===== src/rtl/wl_ctrl_pkg.sv =====
// Shared types and constants for the wordline pulse controller.
//   wl_state_t : controller sequence states
//   CNT_W      : width of the shared PRE/DRIVE down-counter
package wl_ctrl_pkg;

  typedef enum logic [1:0] {
    ST_IDLE,
    ST_PRE,
    ST_DRIVE,
    ST_REC
  } wl_state_t;

  localparam int unsigned CNT_W = 8;

endpackage


===== src/rtl/wl_onehot_dec.sv =====
// Combinational row decoder: one-hot select of the addressed row, or all
// zero when disabled or when the address is beyond the last row.
//   en  : decode enable
//   adr : row address
//   wl  : one-hot / zero row select
module wl_onehot_dec #(
  parameter int unsigned ROWS  = 16,
  parameter int unsigned ADR_W = $clog2(ROWS)
) (
  input  logic             en,
  input  logic [ADR_W-1:0] adr,
  output logic [ROWS-1:0]  wl
);

  // Rows that do not exist never match, so out-of-range decodes to zero.
  always_comb begin
    wl = '0;
    for (int i = 0; i < ROWS; i++) begin
      if (en && (adr == ADR_W'(i))) wl[i] = 1'b1;
    end
  end

endmodule


===== src/rtl/wl_pulse_ctrl.sv =====
// Wordline pulse controller: accepts row-access commands over ready/valid,
// keeps one command active and one buffered, and runs each through
// precharge -> drive -> recovery, routing IN onto WL[ADR] or onto WB.
//   clk, rst     : clock, synchronous active-high reset
//   req / ready  : command handshake (transfer on req && ready)
//   in, sel_wb,
//   adr          : command payload (level, WB target, row address)
//   wl, wb       : driven row lines / write-bit line
//   pre          : precharge enable
//   done, err    : end-of-command pulse, out-of-range address flag
module wl_pulse_ctrl
  import wl_ctrl_pkg::*;
#(
  parameter int unsigned ROWS      = 16,
  parameter int unsigned ADR_W     = $clog2(ROWS),
  parameter int unsigned PRE_CYC   = 1,
  parameter int unsigned PULSE_CYC = 2
) (
  input  logic             clk,
  input  logic             rst,
  input  logic             req,
  output logic             ready,
  input  logic             in,
  input  logic             sel_wb,
  input  logic [ADR_W-1:0] adr,
  output logic [ROWS-1:0]  wl,
  output logic             wb,
  output logic             pre,
  output logic             done,
  output logic             err
);

  localparam logic [CNT_W-1:0] PRE_LD   = CNT_W'(PRE_CYC - 1);
  localparam logic [CNT_W-1:0] PULSE_LD = CNT_W'(PULSE_CYC - 1);
  localparam logic [ADR_W:0]   ROW_LIM  = (ADR_W + 1)'(ROWS);

  wl_state_t        state;
  logic [CNT_W-1:0] cnt;

  logic             cur_in;
  logic             cur_sel;
  logic [ADR_W-1:0] cur_adr;

  logic             pend_vld;
  logic             pend_in;
  logic             pend_sel;
  logic [ADR_W-1:0] pend_adr;

  logic             xfer;
  logic             start;
  logic             pend_load;
  logic             pend_drain;
  logic             cur_oor;

  // Command about to enter DRIVE (or be launched) and its decoded lines.
  logic             l_in;
  logic             l_sel;
  logic [ADR_W-1:0] l_adr;
  logic             l_wb;
  logic [ROWS-1:0]  dec_wl;

  assign xfer       = req & ready;
  assign pend_drain = (state == ST_REC) & pend_vld;
  // A new command launches from IDLE, or straight out of REC (buffered first).
  assign start      = ((state == ST_IDLE) & xfer) |
                      ((state == ST_REC) & (pend_vld | xfer));
  assign pend_load  = xfer & ((state == ST_PRE) | (state == ST_DRIVE));
  assign cur_oor    = ~cur_sel & ({1'b0, cur_adr} >= ROW_LIM);

  // Select which command the decoder sees: the active one when leaving PRE,
  // the buffered one when it is launched from REC, otherwise the input.
  always_comb begin
    l_in  = in;
    l_sel = sel_wb;
    l_adr = adr;
    if (state == ST_PRE) begin
      l_in  = cur_in;
      l_sel = cur_sel;
      l_adr = cur_adr;
    end else if (pend_drain) begin
      l_in  = pend_in;
      l_sel = pend_sel;
      l_adr = pend_adr;
    end
  end

  assign l_wb = l_in & l_sel;

  wl_onehot_dec #(
    .ROWS  (ROWS),
    .ADR_W (ADR_W)
  ) u_dec (
    .en  (l_in & ~l_sel),
    .adr (l_adr),
    .wl  (dec_wl)
  );

  // Sequencer, command storage and registered outputs.
  always_ff @(posedge clk) begin
    if (rst) begin
      state    <= ST_IDLE;
      cnt      <= '0;
      cur_in   <= 1'b0;
      cur_sel  <= 1'b0;
      cur_adr  <= '0;
      pend_vld <= 1'b0;
      pend_in  <= 1'b0;
      pend_sel <= 1'b0;
      pend_adr <= '0;
      ready    <= 1'b0;
      wl       <= '0;
      wb       <= 1'b0;
      pre      <= 1'b0;
      done     <= 1'b0;
      err      <= 1'b0;
    end else begin
      ready <= ~pend_vld;
      wl    <= '0;
      wb    <= 1'b0;
      pre   <= 1'b0;
      done  <= 1'b0;
      err   <= 1'b0;

      if (pend_load) begin
        pend_vld <= 1'b1;
        pend_in  <= in;
        pend_sel <= sel_wb;
        pend_adr <= adr;
        ready    <= 1'b0;
      end

      case (state)
        ST_IDLE: begin
        end
        ST_PRE: begin
          if (cnt == '0) begin
            state <= ST_DRIVE;
            cnt   <= PULSE_LD;
            wl    <= dec_wl;
            wb    <= l_wb;
          end else begin
            cnt <= cnt - CNT_W'(1);
            pre <= 1'b1;
          end
        end
        ST_DRIVE: begin
          if (cnt == '0) begin
            state <= ST_REC;
            done  <= 1'b1;
            err   <= cur_oor;
          end else begin
            cnt <= cnt - CNT_W'(1);
            wl  <= wl;
            wb  <= wb;
          end
        end
        ST_REC: begin
          state <= ST_IDLE;
        end
        default: begin
          state <= ST_IDLE;
        end
      endcase

      // Launch overrides the state update above.
      if (start) begin
        cur_in  <= l_in;
        cur_sel <= l_sel;
        cur_adr <= l_adr;
        if (pend_drain) begin
          pend_vld <= 1'b0;
          ready    <= 1'b1;
        end
        if (PRE_CYC == 0) begin
          state <= ST_DRIVE;
          cnt   <= PULSE_LD;
          wl    <= dec_wl;
          wb    <= l_wb;
        end else begin
          state <= ST_PRE;
          cnt   <= PRE_LD;
          pre   <= 1'b1;
        end
      end
    end
  end

endmodule


===== config.mk =====
export PLATFORM = asap7
export DESIGN_NAME = wl_pulse_ctrl
export DESIGN_NICKNAME = d
export VERILOG_FILES = /design/src/rtl/wl_ctrl_pkg.sv /design/src/rtl/wl_onehot_dec.sv /design/src/rtl/wl_pulse_ctrl.sv
export SDC_FILE = /design/constraint.sdc
export NUM_CORES = 1
export LEC_CHECK = 0
export ABC_AREA = 1
export BUFFER_PORTS_ARGS = -buffer_cell BUFx4_ASAP7_75t_R
export CAP_MARGIN = 10
export CORE_AREA = 1 1 9.9 10.1
export CORNER = WC
export CTS_CLUSTER_DIAMETER = 15
export DETAILED_ROUTE_END_ITERATION = 10
export DIE_AREA = 0 0 10.9 11.1
export HOLD_SLACK_MARGIN = 12.0
export MAX_ROUTING_LAYER = M5
export PLACE_DENSITY = 0.65
export SLEW_MARGIN = 20
export SYNTH_ARGS = -nofsm -noshare
export SYNTH_HDL_FRONTEND = slang
export SYNTH_SLANG_ARGS = --single-unit
export TNS_END_PERCENT = 10

===== constraint.sdc =====
# times in ps, capacitances in fF
create_clock -name clk -period 515 [get_ports clk]
set_input_delay 25.75 -clock clk [delete_from_list [all_inputs] [get_ports clk]]
set_output_delay 25.75 -clock clk [all_outputs]
set_load 10 [all_outputs]

After elaboration in Yosys (flattened, before gate mapping)
Index checks and enable logic that the tools add are counted.

storage, ports and cells
  flip-flop bits (word level) = 43
  bits in read-only memories = 0
  memories = 0
  word-level logic and storage cells = 124
  RAM bits = 0
  latch bits = 0
  output and inout bits = 21

cells by class
  reduce and logical (&&, ||, !) cells = 27
  divide/modulo/power cells = 0
  add/sub/neg operators = 1
  equal/unequal tests = 23
  muxes and demuxes = 45
  bitwise logic cells = 13
  shifts and indexed selects = 0
  order comparisons = 0
  $mul = 0

operators by type and width
  operator                                           count
  2-to-1 mux 1 bit                                   33
  == test 4 bit (second input constant)              8
  2-to-1 mux 16 bit                                  2
  case mux 16 bit (2 select lines)                   1
  == test 4 x 3 -> 1 bit (second input constant)     4
  logical AND 1 bit                                  16
  2-to-1 mux 8 bit                                   2
  case mux 8 bit (2 select lines)                    1
  == test 4 x 2 -> 1 bit (second input constant)     2
  logical NOT 8 bit                                  1
  2-to-1 mux 4 bit                                   2
  subtractor 8 x 1 -> 8 bit (second input constant)  1
  AND 1 bit                                          7
  != test 3 x 2 -> 1 bit (second input constant)     2
  case mux 2 bit (3 select lines)                    1
  AND reduction 3 bit                                2
  == test 2 bit (second input constant)              2
  == test 4 x 1 -> 1 bit (second input constant)     1
  logical NOT 4 bit                                  1
  2-to-1 mux 2 bit                                   2
  != test 2 x 1 -> 1 bit (second input constant)     2
  nonzero test 4 bit                                 1
  OR reduction 2 bit                                 2
  NOT 1 bit                                          3
  other kinds (8)                                    10

Longest topological paths before layout
Gate-level depths: netlist of the first run.

  word-level depth = 10
  depth in mapped cells = 9

Cells and area by module
Synthesis of the first run repeated with hierarchy kept, for this count alone.

unflattened totals
  cell total of the unflattened synthesis = 297
  area total of the unflattened synthesis = 36.567 um2

by module, submodules not included
  module         sequential area each (um2)  area an instance (um2)  times used  cells an instance
  wl_pulse_ctrl  12.539                      33.986                  1           268
  wl_onehot_dec  0.000                       2.581                   1           29

Worst setup path before layout of the first run
Ideal clock, no wire load.

  kind = reg2reg
  from = reg state[1]
  to = reg wl[12]
  period minus slack after synthesis = 407.6 ps
  data arrival time = 377.8 ps
  data required time = 485.1 ps
  setup slack = 107.4 ps
  cell stages (with the launch flop) = 9
  setup time = 29.9 ps
  cells stage by stage = DFFHQNx1 > INVx4 > NOR2x2 > NAND2x1 > OAI21x1 > NOR2x2 > BUFx12f > NAND3x1 > AOI21x1

between the ends
  longest elaborated chain between the ends = 10
  elaborated cells between the ends (all ways) = 18

RTL lines
  element                                                     RTL line              source
  from (decl)                                                 wl_pulse_ctrl.sv:37   wl_state_t state;
  from (signal assigned)                                      wl_pulse_ctrl.sv:101  state <= ST_IDLE;
  from (signal assigned)                                      wl_pulse_ctrl.sv:137  state <= ST_DRIVE;
  from (signal assigned)                                      wl_pulse_ctrl.sv:148  state <= ST_REC;
  branches (longest 10 deep; another with 2-to-1 mux 16 bit)  -
  to (signal assigned)                                        wl_pulse_ctrl.sv:139  wl <= dec_wl;
  to (signal assigned)                                        wl_pulse_ctrl.sv:153  wl <= wl;
  to (signal assigned)                                        wl_pulse_ctrl.sv:177  wl <= dec_wl;
  to (decl)                                                   wl_pulse_ctrl.sv:26   output logic [ROWS-1:0] wl,

Parallel ways; which one is timed is not known.
A chain may end at the register's enable or synchronous reset.

Worst setup path in the final report of the first run
  from = reg state[0]
  to = reg cur_adr[1]

between the ends
  longest elaborated chain between the ends = 4
  elaborated cells between the ends (all ways) = 9

RTL lines
  element               RTL line                                  source
  == test 2 bit         wl_pulse_ctrl.sv:63, wl_pulse_ctrl.sv:66
  AND 1 bit             wl_pulse_ctrl.sv:63                       assign pend_drain = (state == ST_REC) & pend_vld;
  2-to-1 mux 4 bit      wl_pulse_ctrl.sv:80                       end else if (pend_drain) begin
  2-to-1 mux 4 bit      wl_pulse_ctrl.sv:76                       if (state == ST_PRE) begin
  to (signal assigned)  wl_pulse_ctrl.sv:169                      cur_adr <= l_adr;
  to (decl)             wl_pulse_ctrl.sv:42                       logic [ADR_W-1:0] cur_adr;

Parallel ways exist; a longest one is shown, timed or not.

==> results of run 1 <==
==> per-stage QoR <==
| step | utilization, % | instances |
|---|---|---|
| finish | 51.3 | 382 |
| global route | 51.3 | 382 |
| CTS | 51.3 | 382 |
| detailed placement | 49.1 | 365 |
| global placement | 49.1 | 365 |
| floorplan | - | 278 |
==> state kept, by name, summed over array words and instances, names as in the netlist <==
signal and flops:
cnt 8, pend_in 1, pend_adr 4, state 2
wb 1, pre 1, pend_vld 1, cur_in 1
cur_adr 4, ready 1, pend_sel 1, wl 16
done 1, cur_sel 1
==> cell families after synthesis <==
group / count (synthesis) / synth area share [%]
xor gates and xnor gates: 1 / 0.459
and+or+nand+nor: 92 / 27.6
other: 1 / 0.125
AOI/OAI and AO/OA: 78 / 25.4
DFF: 43 / 35.9
buffers and inverters: 63 / 10.6
==> layer usage <==
layer  vias up  GRT usage (%)  wire (um)
M1         955              -          -
M2        1157           14.1        253
M3          63           12.2        265
M4          13           1.77         22
M5           0           1.39         11
M6           0              -          0
M7           -              -          0
==> critical path, cell delays in order (launching register included) <==
cell and delay (ps):
DFFHQNx1 130, INVx4 26, NAND2x2 61, NAND2x1 48, INVx2 24, OAI21x1 35
NAND2x2 42, INVx2 44, AO22x2 52
==> worst max path at each step <==
| stage | from | slack [ps] | to |
|---|---|---|---|
| final | state[0]$_SDFFE_PP0P_ | 49 | cur_adr[1]$_SDFFE_PP0P_ |
| after global routing | state[0]$_SDFFE_PP0P_ | 31 | cur_adr[1]$_SDFFE_PP0P_ |
| after CTS | state[0]$_SDFFE_PP0P_ | 50 | cur_adr[0]$_SDFFE_PP0P_ |
| after detailed placement | state[0]$_SDFFE_PP0P_ | 60 | cur_adr[3]$_SDFFE_PP0P_ |
| after global placement | state[0]$_SDFFE_PP0P_ | 70 | cur_adr[1]$_SDFFE_PP0P_ |
| after floorplan | state[1]$_SDFFE_PP0P_ | 107 | wl[12]$_SDFFE_PP0P_ |
==> power by group <==
part / internal, mW / switching (mW) / total (mW) / leakage (nW)
Sequential: 0.0991 / 0.0120 / 0.111 / 110
Combinational: 0.0498 / 0.0976 / 0.148 / 389
Clock: 0.0309 / 0.0259 / 0.0568 / 19.8
==> synth_stat cells <==
library cell | instances | area [sq um]
AO21x1 | 6 | 0.525
DFFHQNx1 | 43 | 12.5
AO22x2 | 6 | 0.875
OA21x2 | 15 | 1.53
NAND2x1 | 29 | 2.54
INVx1 | 48 | 2.10
AND2x2 | 6 | 0.525
NAND2x2 | 3 | 0.437
BUFx4 | 1 | 0.102
BUFx2 | 4 | 0.292
AND2x4 | 1 | 0.146
NAND3x1 | 17 | 2.73
AOI21x1 | 36 | 4.20
XOR2x2 | 1 | 0.160
BUFx3 | 2 | 0.175
OA211x2 | 1 | 0.117
NOR2x1 | 22 | 1.92
OR3x1 | 3 | 0.262
OR2x2 | 1 | 0.0875
NOR2x2 | 2 | 0.292
INVx4 | 2 | 0.175
OAI21x1 | 14 | 1.63
BUFx6f | 1 | 0.146
TIELOx1 | 1 | 0.0437
AND3x1 | 8 | 0.700
BUFx12f | 2 | 0.525
INVx2 | 3 | 0.175
==> layout make-up <==
type                       count  area share (%)
clock buffer                   8            2.67
inverter                      53            6.06
multi-input combinational    171            46.2
sequential                    43            31.0
tap                           66            4.76
tie                            1           0.108
timing repair buffer          40            9.23
==> cells in the final DEF, fill, tap and decap left out, types with 3 or more instances in the layout <==
cell      instances
INVx1            48
DFFHQNx1         43
AOI21x1          36
NAND2x1          29
BUFx4            28
NOR2x1           22
BUFx2            18
NAND3x1          17
OA21x2           15
OAI21x1          14
AND3x1            8
AND2x2            6
AO22x2            6
AO21x1            6
NAND2x2           3
INVx2             3
OR3x1             3
==> run_results.csv, run 1 <==
group,metric,value,unit
sta,tns,0,ps
finish,regArea,12.5,sq um
synth,synth_seq_area_share,35.9,%
min_path,min_path_cells,3,
clocking,clock-root-buffer,"BUFx2",
clocking,cts_buffers,5,
worst_setup_path,worstPathArrival,549,ps
routing,wl,553,um
place,dp_slack,60.0,ps
clocking,clk_latency,83,ps
flow_run,cap_violations,0,
synth,synth-seq-cells,43,
routing,final_antenna_net_count,0,
synth,synthCells,278,
synth,syn_nets,287,
floorplanning,ios,30,
sta,hold_viol,0,
synth,ys_warn_count,1,
floorplanning,die_area,121,sq um
sta,clock_skew,8.90,ps
sta,slew_violations,0,
floorplanning,initial_core_util,44.3,%
clocking,cts_tree,"done",
min_path,hold_path_end,"pend_in$_SDFFE_PP0P_",
sta,rsz0062_at_grt,"no",
finish,drive_gt1_share,28.2,%
floorplanning,die_x,10.9,um
routing,vias,2188,
routing,wl_per_cell,1.45,um
routing,first_iter_violations,28,
worst_setup_path,rrSetupSlack,49,ps
global_route,grt_max_degree,18,
place,io_buffers,28,
sta,fin_crit_sh,90.5,%
finish,multi_input_area,18.7,sq um
floorplanning,rows,33,
sta,tightest_slew,149,ps
floorplanning,die_h,11.1,um
worst_setup_path,critPathRequiredTime,598,ps
clocking,max-clock-path-buffers,2,
worst_setup_path,crit_type,"reg2reg",
synth,syn_area_per_cell,0.126,sq um
global_route,grt_usage,7.90,%
worst_setup_path,end_kind,"flip-flop",
min_path,hold_class,"in2reg",
clocking,cts_sinks,43,
place,routabilityCongestion,0.536,
power_and_ir_drop,total_power,316,uW
min_path,worstHoldStart,"in",
place,place_area,38.7,sq um
finish,nFillCells,432,
global_route,grt_remaining_overflow,0,
clocking,post-cts-setup-buffers,0,
clocking,clk_pin_slew,64,ps
worst_setup_path,r2r-end,"cur_adr[1]$_SDFFE_PP0P_",
clocking,cts_hold_buf,9,
routing,routed_via_density,5.73,
sta,whs,22.3,ps
sta,fin_crit,466,ps
worst_setup_path,r2r_start,"state[0]$_SDFFE_PP0P_",
finish,final_nets,324,
sta,relSlewSlack,53.5,%
global_route,grt_pass1_vias,2207,
clocking,cts_resized,0,
global_route,grt_pass1_wl,970,um
routing,first_pass_iters,2,
status,status,"completed",
synth,synth_cell_type_count,27,
finish,final_area,40.4,sq um
place,dp_hpwl,436,um
worst_setup_path,reg2regPathDepth,8,
sta,setup_viol,0,
finish,syn_to_final_growth,15.7,%
synth,synth_area,34.9,sq um
clocking,h-tree-depth,2,
worst_setup_path,critical_path.max_fanout,12,
worst_setup_path,critPathLaunchType,"flip-flop",
sta,worst_slack,49.2,ps
floorplanning,core,78.9,sq um
sta,max_freq,2150,MHz
finish,n_antenna_cell,0,
power_and_ir_drop,power.density,7810,nW/um^2
power_and_ir_drop,vdd_drop_max,2400,uV
routing,drc,0,
power_and_ir_drop,p_leak,519,nW
No activity file was read; power rests on OpenSTA's default activity.
==> run 2: changes to the inputs <==
--- a/config.mk
+++ b/config.mk
@@ -5,17 +5,16 @@
 export SDC_FILE = /design/constraint.sdc
 export NUM_CORES = 1
 export LEC_CHECK = 0
-export ABC_AREA = 1
 export BUFFER_PORTS_ARGS = -buffer_cell BUFx4_ASAP7_75t_R
 export CAP_MARGIN = 10
-export CORE_AREA = 1 1 9.9 10.1
+export CORE_AREA = 1 1 9.6 9.8
 export CORNER = WC
 export CTS_CLUSTER_DIAMETER = 15
 export DETAILED_ROUTE_END_ITERATION = 10
-export DIE_AREA = 0 0 10.9 11.1
+export DIE_AREA = 0 0 10.6 10.8
 export HOLD_SLACK_MARGIN = 12.0
 export MAX_ROUTING_LAYER = M5
-export PLACE_DENSITY = 0.65
+export PLACE_DENSITY = 0.66
 export SLEW_MARGIN = 20
 export SYNTH_ARGS = -nofsm -noshare
 export SYNTH_HDL_FRONTEND = slang
==> run 2 against run 1 <==
- global-route usage increased by 0.59 points
- sequential share of layout area increased by 2.2 points
- sequential power decreased by 9%
- register-to-register slack got worse by 3 ps
- critical endpoint is now wl[7]$_SDFFE_PP0P_
- non-clock buffer count increased by 5
- total power decreased by 16%
- via count increased by 4.8%
==> run_results.csv, run 2 <==
group,metric,value,unit
routing,final_antenna_net_count,0,
floorplanning,rows,32,
clocking,clk_pin_slew,70,ps
floorplanning,initial_core_util,44.6,%
synth,synth_seq_area_share,38.1,%
routing,vias,2294,
finish,syn_to_final_growth,14.9,%
worst_setup_path,critical_path.max_fanout,10,
clocking,cts_tree,"done",
sta,fin_crit,469,ps
routing,first_iter_violations,84,
worst_setup_path,cp-startpoint,"state[1]$_SDFFE_PP0P_",
synth,synth_area_leader_cell,"DFFHQNx1",
power_and_ir_drop,vdd_drop_max,1820,uV
finish,largest_reg_flops,16,
routing,routed_via_density,6.43,
routing,wl_per_cell,1.65,um
floorplanning,ios,30,
routing,wl_m2,246,um
finish,top_regs,"wl: 16 flops, cnt: 8 flops",
worst_setup_path,critPathRequiredTime,578,ps
sta,setup_viol,0,
sta,clock_skew,9.05,ps
sta,fin_crit_sh,91.1,%
synth,synth-seq-cells,43,
global_route,grt_pass1_wl,961,um
flow_run,cap_violations,0,
clocking,cts_sinks,43,
sta,slew_violations,0,
power_and_ir_drop,power.density,7020,nW/um^2
sta,max_freq,2130,MHz
synth,synth_area,32.9,sq um
clocking,post-cts-setup-buffers,0,
sta,tns,0,ps
routing,wl_m3,291,um
place,dp_hpwl,439,um
routing,drc,0,
place,io_buffers,28,
worst_setup_path,end_kind,"flip-flop",
floorplanning,die_h,10.8,um
place,routabilityCongestion,0.602,
synth,synth_cell_type_count,27,
sta,relSlewSlack,44.2,%
synth,post-synth-top-count-cell,"DFFHQNx1",
floorplanning,die_x,10.6,um
global_route,grt_remaining_overflow,0,
synth,synth-main-ff-cell,"DFFHQNx1",
floorplanning,core,73.7,sq um
worst_setup_path,worstPathArrival,532,ps
finish,regMostFlops,"wl",
finish,final_cell_mix,"DFFHQNx1, INVx1, BUFx4",
worst_setup_path,crit_type,"reg2reg",
clocking,clk_latency,84,ps
clocking,cts_buffers,5,
clocking,clock-root-buffer,"BUFx2",
status,status,"completed",
synth,synth_area_leaders,"DFFHQNx1, BUFx2, INVx1, NAND2x1, OA211x2",
sta,rsz0062_at_grt,"no",
finish,final_nets,301,
finish,drive_gt1_share,32.1,%
power_and_ir_drop,p_leak,499,nW
synth,synth_top_cells_by_count,"DFFHQNx1, INVx1, BUFx2, NAND2x1, AND3x1",
synth,ys_warn_count,1,
clocking,h-tree-depth,2,
power_and_ir_drop,total_power,265,uW
worst_setup_path,r2r_start,"state[1]$_SDFFE_PP0P_",
synth,synth-async-reset-ratio,0,%
finish,layout.cells.non_filler,357,
sta,tightest_slew,178,ps
sta,hold_viol,0,
finish,final_common_cell,"DFFHQNx1",
finish,n_antenna_cell,0,
min_path,worstHoldStart,"adr[0]",
routing,wl_m4,33,um
min_path,hold_class,"in2reg",
global_route,grt_pass1_vias,2144,
routing,first_pass_iters,2,
synth,syn_area_per_cell,0.121,sq um
sta,whs,17.7,ps
global_route,grt_max_degree,16,
floorplanning,die_area,114,sq um
synth,synth_top_area_share,38.1,%
synth,synthCells,272,
clocking,max-clock-path-buffers,2,
place,dp_cells,338,
worst_setup_path,critPathLaunchType,"flip-flop",
global_route,grt_usage,8.50,%
routing,wl,588,um
synth,syn_nets,281,
run 2: layout make-up:
| class | instances | area [sq um] |
|---|---|---|
| Sequential cell | 43 | 12.5 |
| Multi-Input combinational cell | 154 | 16.1 |
| Fill cell | 393 | 35.9 |
| Timing Repair Buffer | 45 | 4.10 |
| Clock buffer | 7 | 1.24 |
| Inverter | 42 | 1.84 |
| Tap cell | 64 | 1.87 |
| Tie cell | 1 | 0.0437 |
| Clock inverter | 1 | 0.117 |
run 2: timing repair:
action	in CTS	in global routing
endpoints found under the hold margin	17	2
hold buffers	9	2
resized for setup	0	0
run 2: cells by family after synthesis:
logic type | count (synthesis) | share of synthesized area, %
flops | 43 | 38.1
buf+inv | 74 | 12.9
xor+xnor | 2 | 0.976
other cells | 1 | 0.133
simple gates | 97 | 28.2
compound gates | 55 | 19.7
run 2: where the power goes:
part           leakage, nW  switching (mW)  internal, mW
clock network         26.6          0.0282        0.0396
logic                  361          0.0553        0.0407
registers              111         0.00910        0.0918
total                  499          0.0925         0.172
run 2: metal layers:
layer | track usage [%] | up-vias | share of wire (%)
M2 | 14.2 | 1221 | 42
M3 | 13.5 | 94 | 49
M1 | - | 958 | -
M4 | 1.93 | 21 | 5.6
M6 | - | 0 | 0
M7 | - | - | 0
M5 | 2.00 | 0 | 2.9
run 2: worst max-delay path, cell delays in order, from the launching register on:
cell	delay (ps)
DFFHQNx1	139
INVx1	78
AND3x1	40
OR4x1	83
OR4x1	78
OAI22x1	26
run 2: worst paths after layout:
| check | to | slack (ps) | cells after the start |
|---|---|---|---|
| setup / recovery | wl[7]$_SDFFE_PP0P_ | 46 | 5 |
| hold / removal | pend_adr[0]$_SDFFE_PP0P_ | 18 | 3 |
| setup reg to reg | wl[7]$_SDFFE_PP0P_ | 46 | 5 |
| hold reg to reg | wl[4]$_SDFFE_PP0P_ | 75 | 1 |
run 2: metrics by stage:
step	setup WS, ps	util [%]	area (sq um)
2_1_floorplan	82.9	-	32.9
3_3_place_gp	65.8	48.3	35.6
3_5_place_dp	59.1	48.3	35.6
4_1_cts	48.9	51.1	37.6
5_1_grt	31.5	51.3	37.8
6_report	45.7	51.3	37.8
==> run 3: changes to the inputs <==
--- a/config.mk
+++ b/config.mk
@@ -14,7 +14,7 @@
 export DIE_AREA = 0 0 10.6 10.8
 export HOLD_SLACK_MARGIN = 12.0
 export MAX_ROUTING_LAYER = M5
-export PLACE_DENSITY = 0.66
+export PLACE_DENSITY = 0.68
 export SLEW_MARGIN = 20
 export SYNTH_ARGS = -nofsm -noshare
 export SYNTH_HDL_FRONTEND = slang
==> constraint.sdc (replaced) <==
# times in ps, capacitances in fF
create_clock -name clk -period 425 [get_ports clk]
set_input_delay 21.25 -clock clk [delete_from_list [all_inputs] [get_ports clk]]
set_output_delay 21.25 -clock clk [all_outputs]
set_load 10 [all_outputs]
==> run 3 against run 2 <==
- die area is the same
- clock-buffer cell count is the same
- non-clock buffer count grew 21
- core utilization grew 1.7 points
- flip-flop and latch count is the same
- total power grew 16%
- worst setup slack lost 40 ps
- clock power shrank 24%
- register-to-register slack lost 40 ps
- first-iteration DRC count shrank 58%
- largest cell class unchanged
==> run_results.csv, run 3 (same netlist as run 2, synthesis figures left out) <==
group,metric,value,unit
status,status,"completed",
clocking,max-clock-path-buffers,2,
global_route,grt_usage,8.57,%
worst_setup_path,worstPathArrival,477,ps
floorplanning,die_h,10.8,um
place,dp_cells,355,
finish,n_antenna_cell,0,
sta,clock_skew,8.83,ps
clocking,clock-root-buffer,"BUFx2",
global_route,grt_remaining_overflow,0,
worst_setup_path,crit_type,"reg2reg",
clocking,h-tree-depth,2,
finish,regArea,12.5,sq um
global_route,grtUsagem3,13.3,%
finish,final_nets,322,
sta,slew_violations,0,
power_and_ir_drop,p_leak,525,nW
finish,top_regs,"wl: 16 flops, cnt: 8 flops",
routing,wl_m4,38,um
finish,layout.cells.non_filler,378,
floorplanning,rows,32,
place,place_area,37.0,sq um
worst_setup_path,end_kind,"flip-flop",
global_route,grt_pass1_vias,2232,
floorplanning,die_x,10.6,um
worst_setup_path,slowest_delay,118,ps
finish,final_common_cell,"DFFHQNx1",
sta,fin_crit,419,ps
worst_setup_path,crit_top_cell,"OR4x1",
finish,final_area,39.0,sq um
power_and_ir_drop,total_power,308,uW
sta,max_freq,2380,MHz
routing,final_antenna_net_count,0,
routing,wl,609,um
routing,vias,2441,
sta,tightest_slew,129,ps
global_route,grt_pass1_wl,975,um
sta,tns,0,ps
clocking,clk_latency,82,ps
global_route,m4_usage,1.85,%
worst_setup_path,path_buf_inv,2,
power_and_ir_drop,vdd_drop_max,2510,uV
flow_run,cap_violations,0,
power_and_ir_drop,p_clk_share,16.8,%
global_route,grtUsagem2,15.1,%
routing,first_pass_iters,3,
sta,relSlewSlack,59.7,%
finish,nFillCells,386,
routing,drc,0,
worst_setup_path,rrSetupSlack,6,ps
clocking,clk_pin_slew,62,ps
routing,wl_m3,289,um
worst_setup_path,critPathRequiredTime,483,ps
clocking,cts_tree,"done",
finish,final_cell_mix,"DFFHQNx1, INVx1, BUFx2",
min_path,hold_class,"in2reg",
worst_setup_path,critPathLaunchType,"flip-flop",
finish,drive_gt1_share,38.2,%
finish,syn_to_final_growth,18.8,%
power_and_ir_drop,p_int,196,uW
floorplanning,initial_core_util,44.6,%
floorplanning,core,73.7,sq um
routing,wl_m2,264,um
finish,multi_input_area,16.1,sq um
power_and_ir_drop,pwr-share-comb,45.0,%
power_and_ir_drop,power_frac_seq,38.2,%
sta,hold_viol,0,
power_and_ir_drop,power.density,7900,nW/um^2
worst_setup_path,critical_path.max_fanout,7,
global_route,grt_max_degree,20,
worst_setup_path,worst_path_max_delay_cell,"DFFHQNx1",
worst_setup_path,critPathTopFamily,"simple AND/OR/NAND/NOR gates",
floorplanning,die_area,114,sq um
clocking,cts_buffers,5,
power_and_ir_drop,p_sw_share,36.4,%
routing,routed_via_density,6.46,
sta,setup_viol,0,
place,dp_hpwl,454,um
sta,fin_crit_sh,98.7,%
finish,regMostFlops,"wl",
power_and_ir_drop,power.switching,112,uW
floorplanning,ios,30,
global_route,top_usage_layer,"M2",
routing,first_iter_violations,35,
worst_setup_path,path_cells,"BUFx6f -> BUFx2 -> OR4x1 -> AND4x2 -> OR4x1 -> OAI22x1",
finish,largest_reg_flops,16,
sta,rsz0062_at_grt,"yes",
routing,wl_per_cell,1.61,um
place,routabilityCongestion,0.612,
place,io_buffers,28,
clocking,cts_sinks,43,
[run 3: cell count changes in the layout (fill, tap and decap cells not counted), moves of 2 or more]
cell	change
BUFx2	+16
AND4x1	-3
AND4x2	+3
BUFx6f	+3
BUFx24	-2
BUFx3	+2
[run 3: what timing repair did]
action / 4_1_cts / 5_1_grt
endpoints found under the setup margin: 8 / 12
pin swaps: 0 / 4
setup buffers: 0 / 4
hold buffers: 9 / 1
gates cloned: 0 / 1
hold endpoints to repair: 17 / 1
resized for setup: 2 / 3
[run 3: worst reg2reg max path, stage delays in order (launching register included)]
cell,delay (ps)
DFFHQNx1,118
BUFx6f,46
BUFx2,39
OR4x1,60
AND4x2,36
OR4x1,70
OAI22x1,27
[run 3: final timing paths]
check | from | to | cells after the start
setup / recovery | state[0]$_SDFFE_PP0P_ | wl[4]$_SDFFE_PP0P_ | 6
hold reg to reg | wl[1]$_SDFFE_PP0P_ | wl[1]$_SDFFE_PP0P_ | 1
setup reg to reg | state[0]$_SDFFE_PP0P_ | wl[4]$_SDFFE_PP0P_ | 6
hold / removal | sel_wb | pend_sel$_SDFFE_PP0P_ | 3
[run 3: per-layer routing]
| metal | part of all wire [%] | vias up |
|---|---|---|
| M5 | 2.6 | 0 |
| M1 | - | 1000 |
| M2 | 43 | 1316 |
| M3 | 47 | 103 |
| M6 | 0 | 0 |
| M4 | 6.2 | 22 |
| M7 | 0 | - |
[run 3: final cells by class]
type | instances | area share, %
Sequential cell | 43 | 32.1
Timing Repair Buffer | 66 | 15.0
Tap cell | 64 | 4.78
Inverter | 42 | 4.74
Multi-Input combinational cell | 154 | 41.3
Clock buffer | 7 | 1.76
Tie cell | 1 | 0.112
Clock inverter | 1 | 0.187
[run 3: power groups by stage]
| stage | Clock (mW) | Combinational [mW] | Sequential (mW) |
|---|---|---|---|
| after floorplan | 0 | 0.107 | 0.123 |
| after global placement | 0 | 0.132 | 0.122 |
| after detailed placement | 0 | 0.132 | 0.122 |
| after CTS | 0.0526 | 0.134 | 0.118 |
| after global routing | 0.0550 | 0.144 | 0.119 |
| final | 0.0517 | 0.139 | 0.118 |
[run 3: through the flow]
step / worst slack [ps] / util [%] / hold slack (ps)
finish: 5.68 / 53.0 / 19.4
global route: -2.23 / 53.0 / 13.6
CTS: 3.29 / 52.2 / 16.9
detailed placement: 8.02 / 50.2 / 61.1
global placement: 12.8 / 50.2 / 61.2
floorplan: 2.25 / - / 45.1
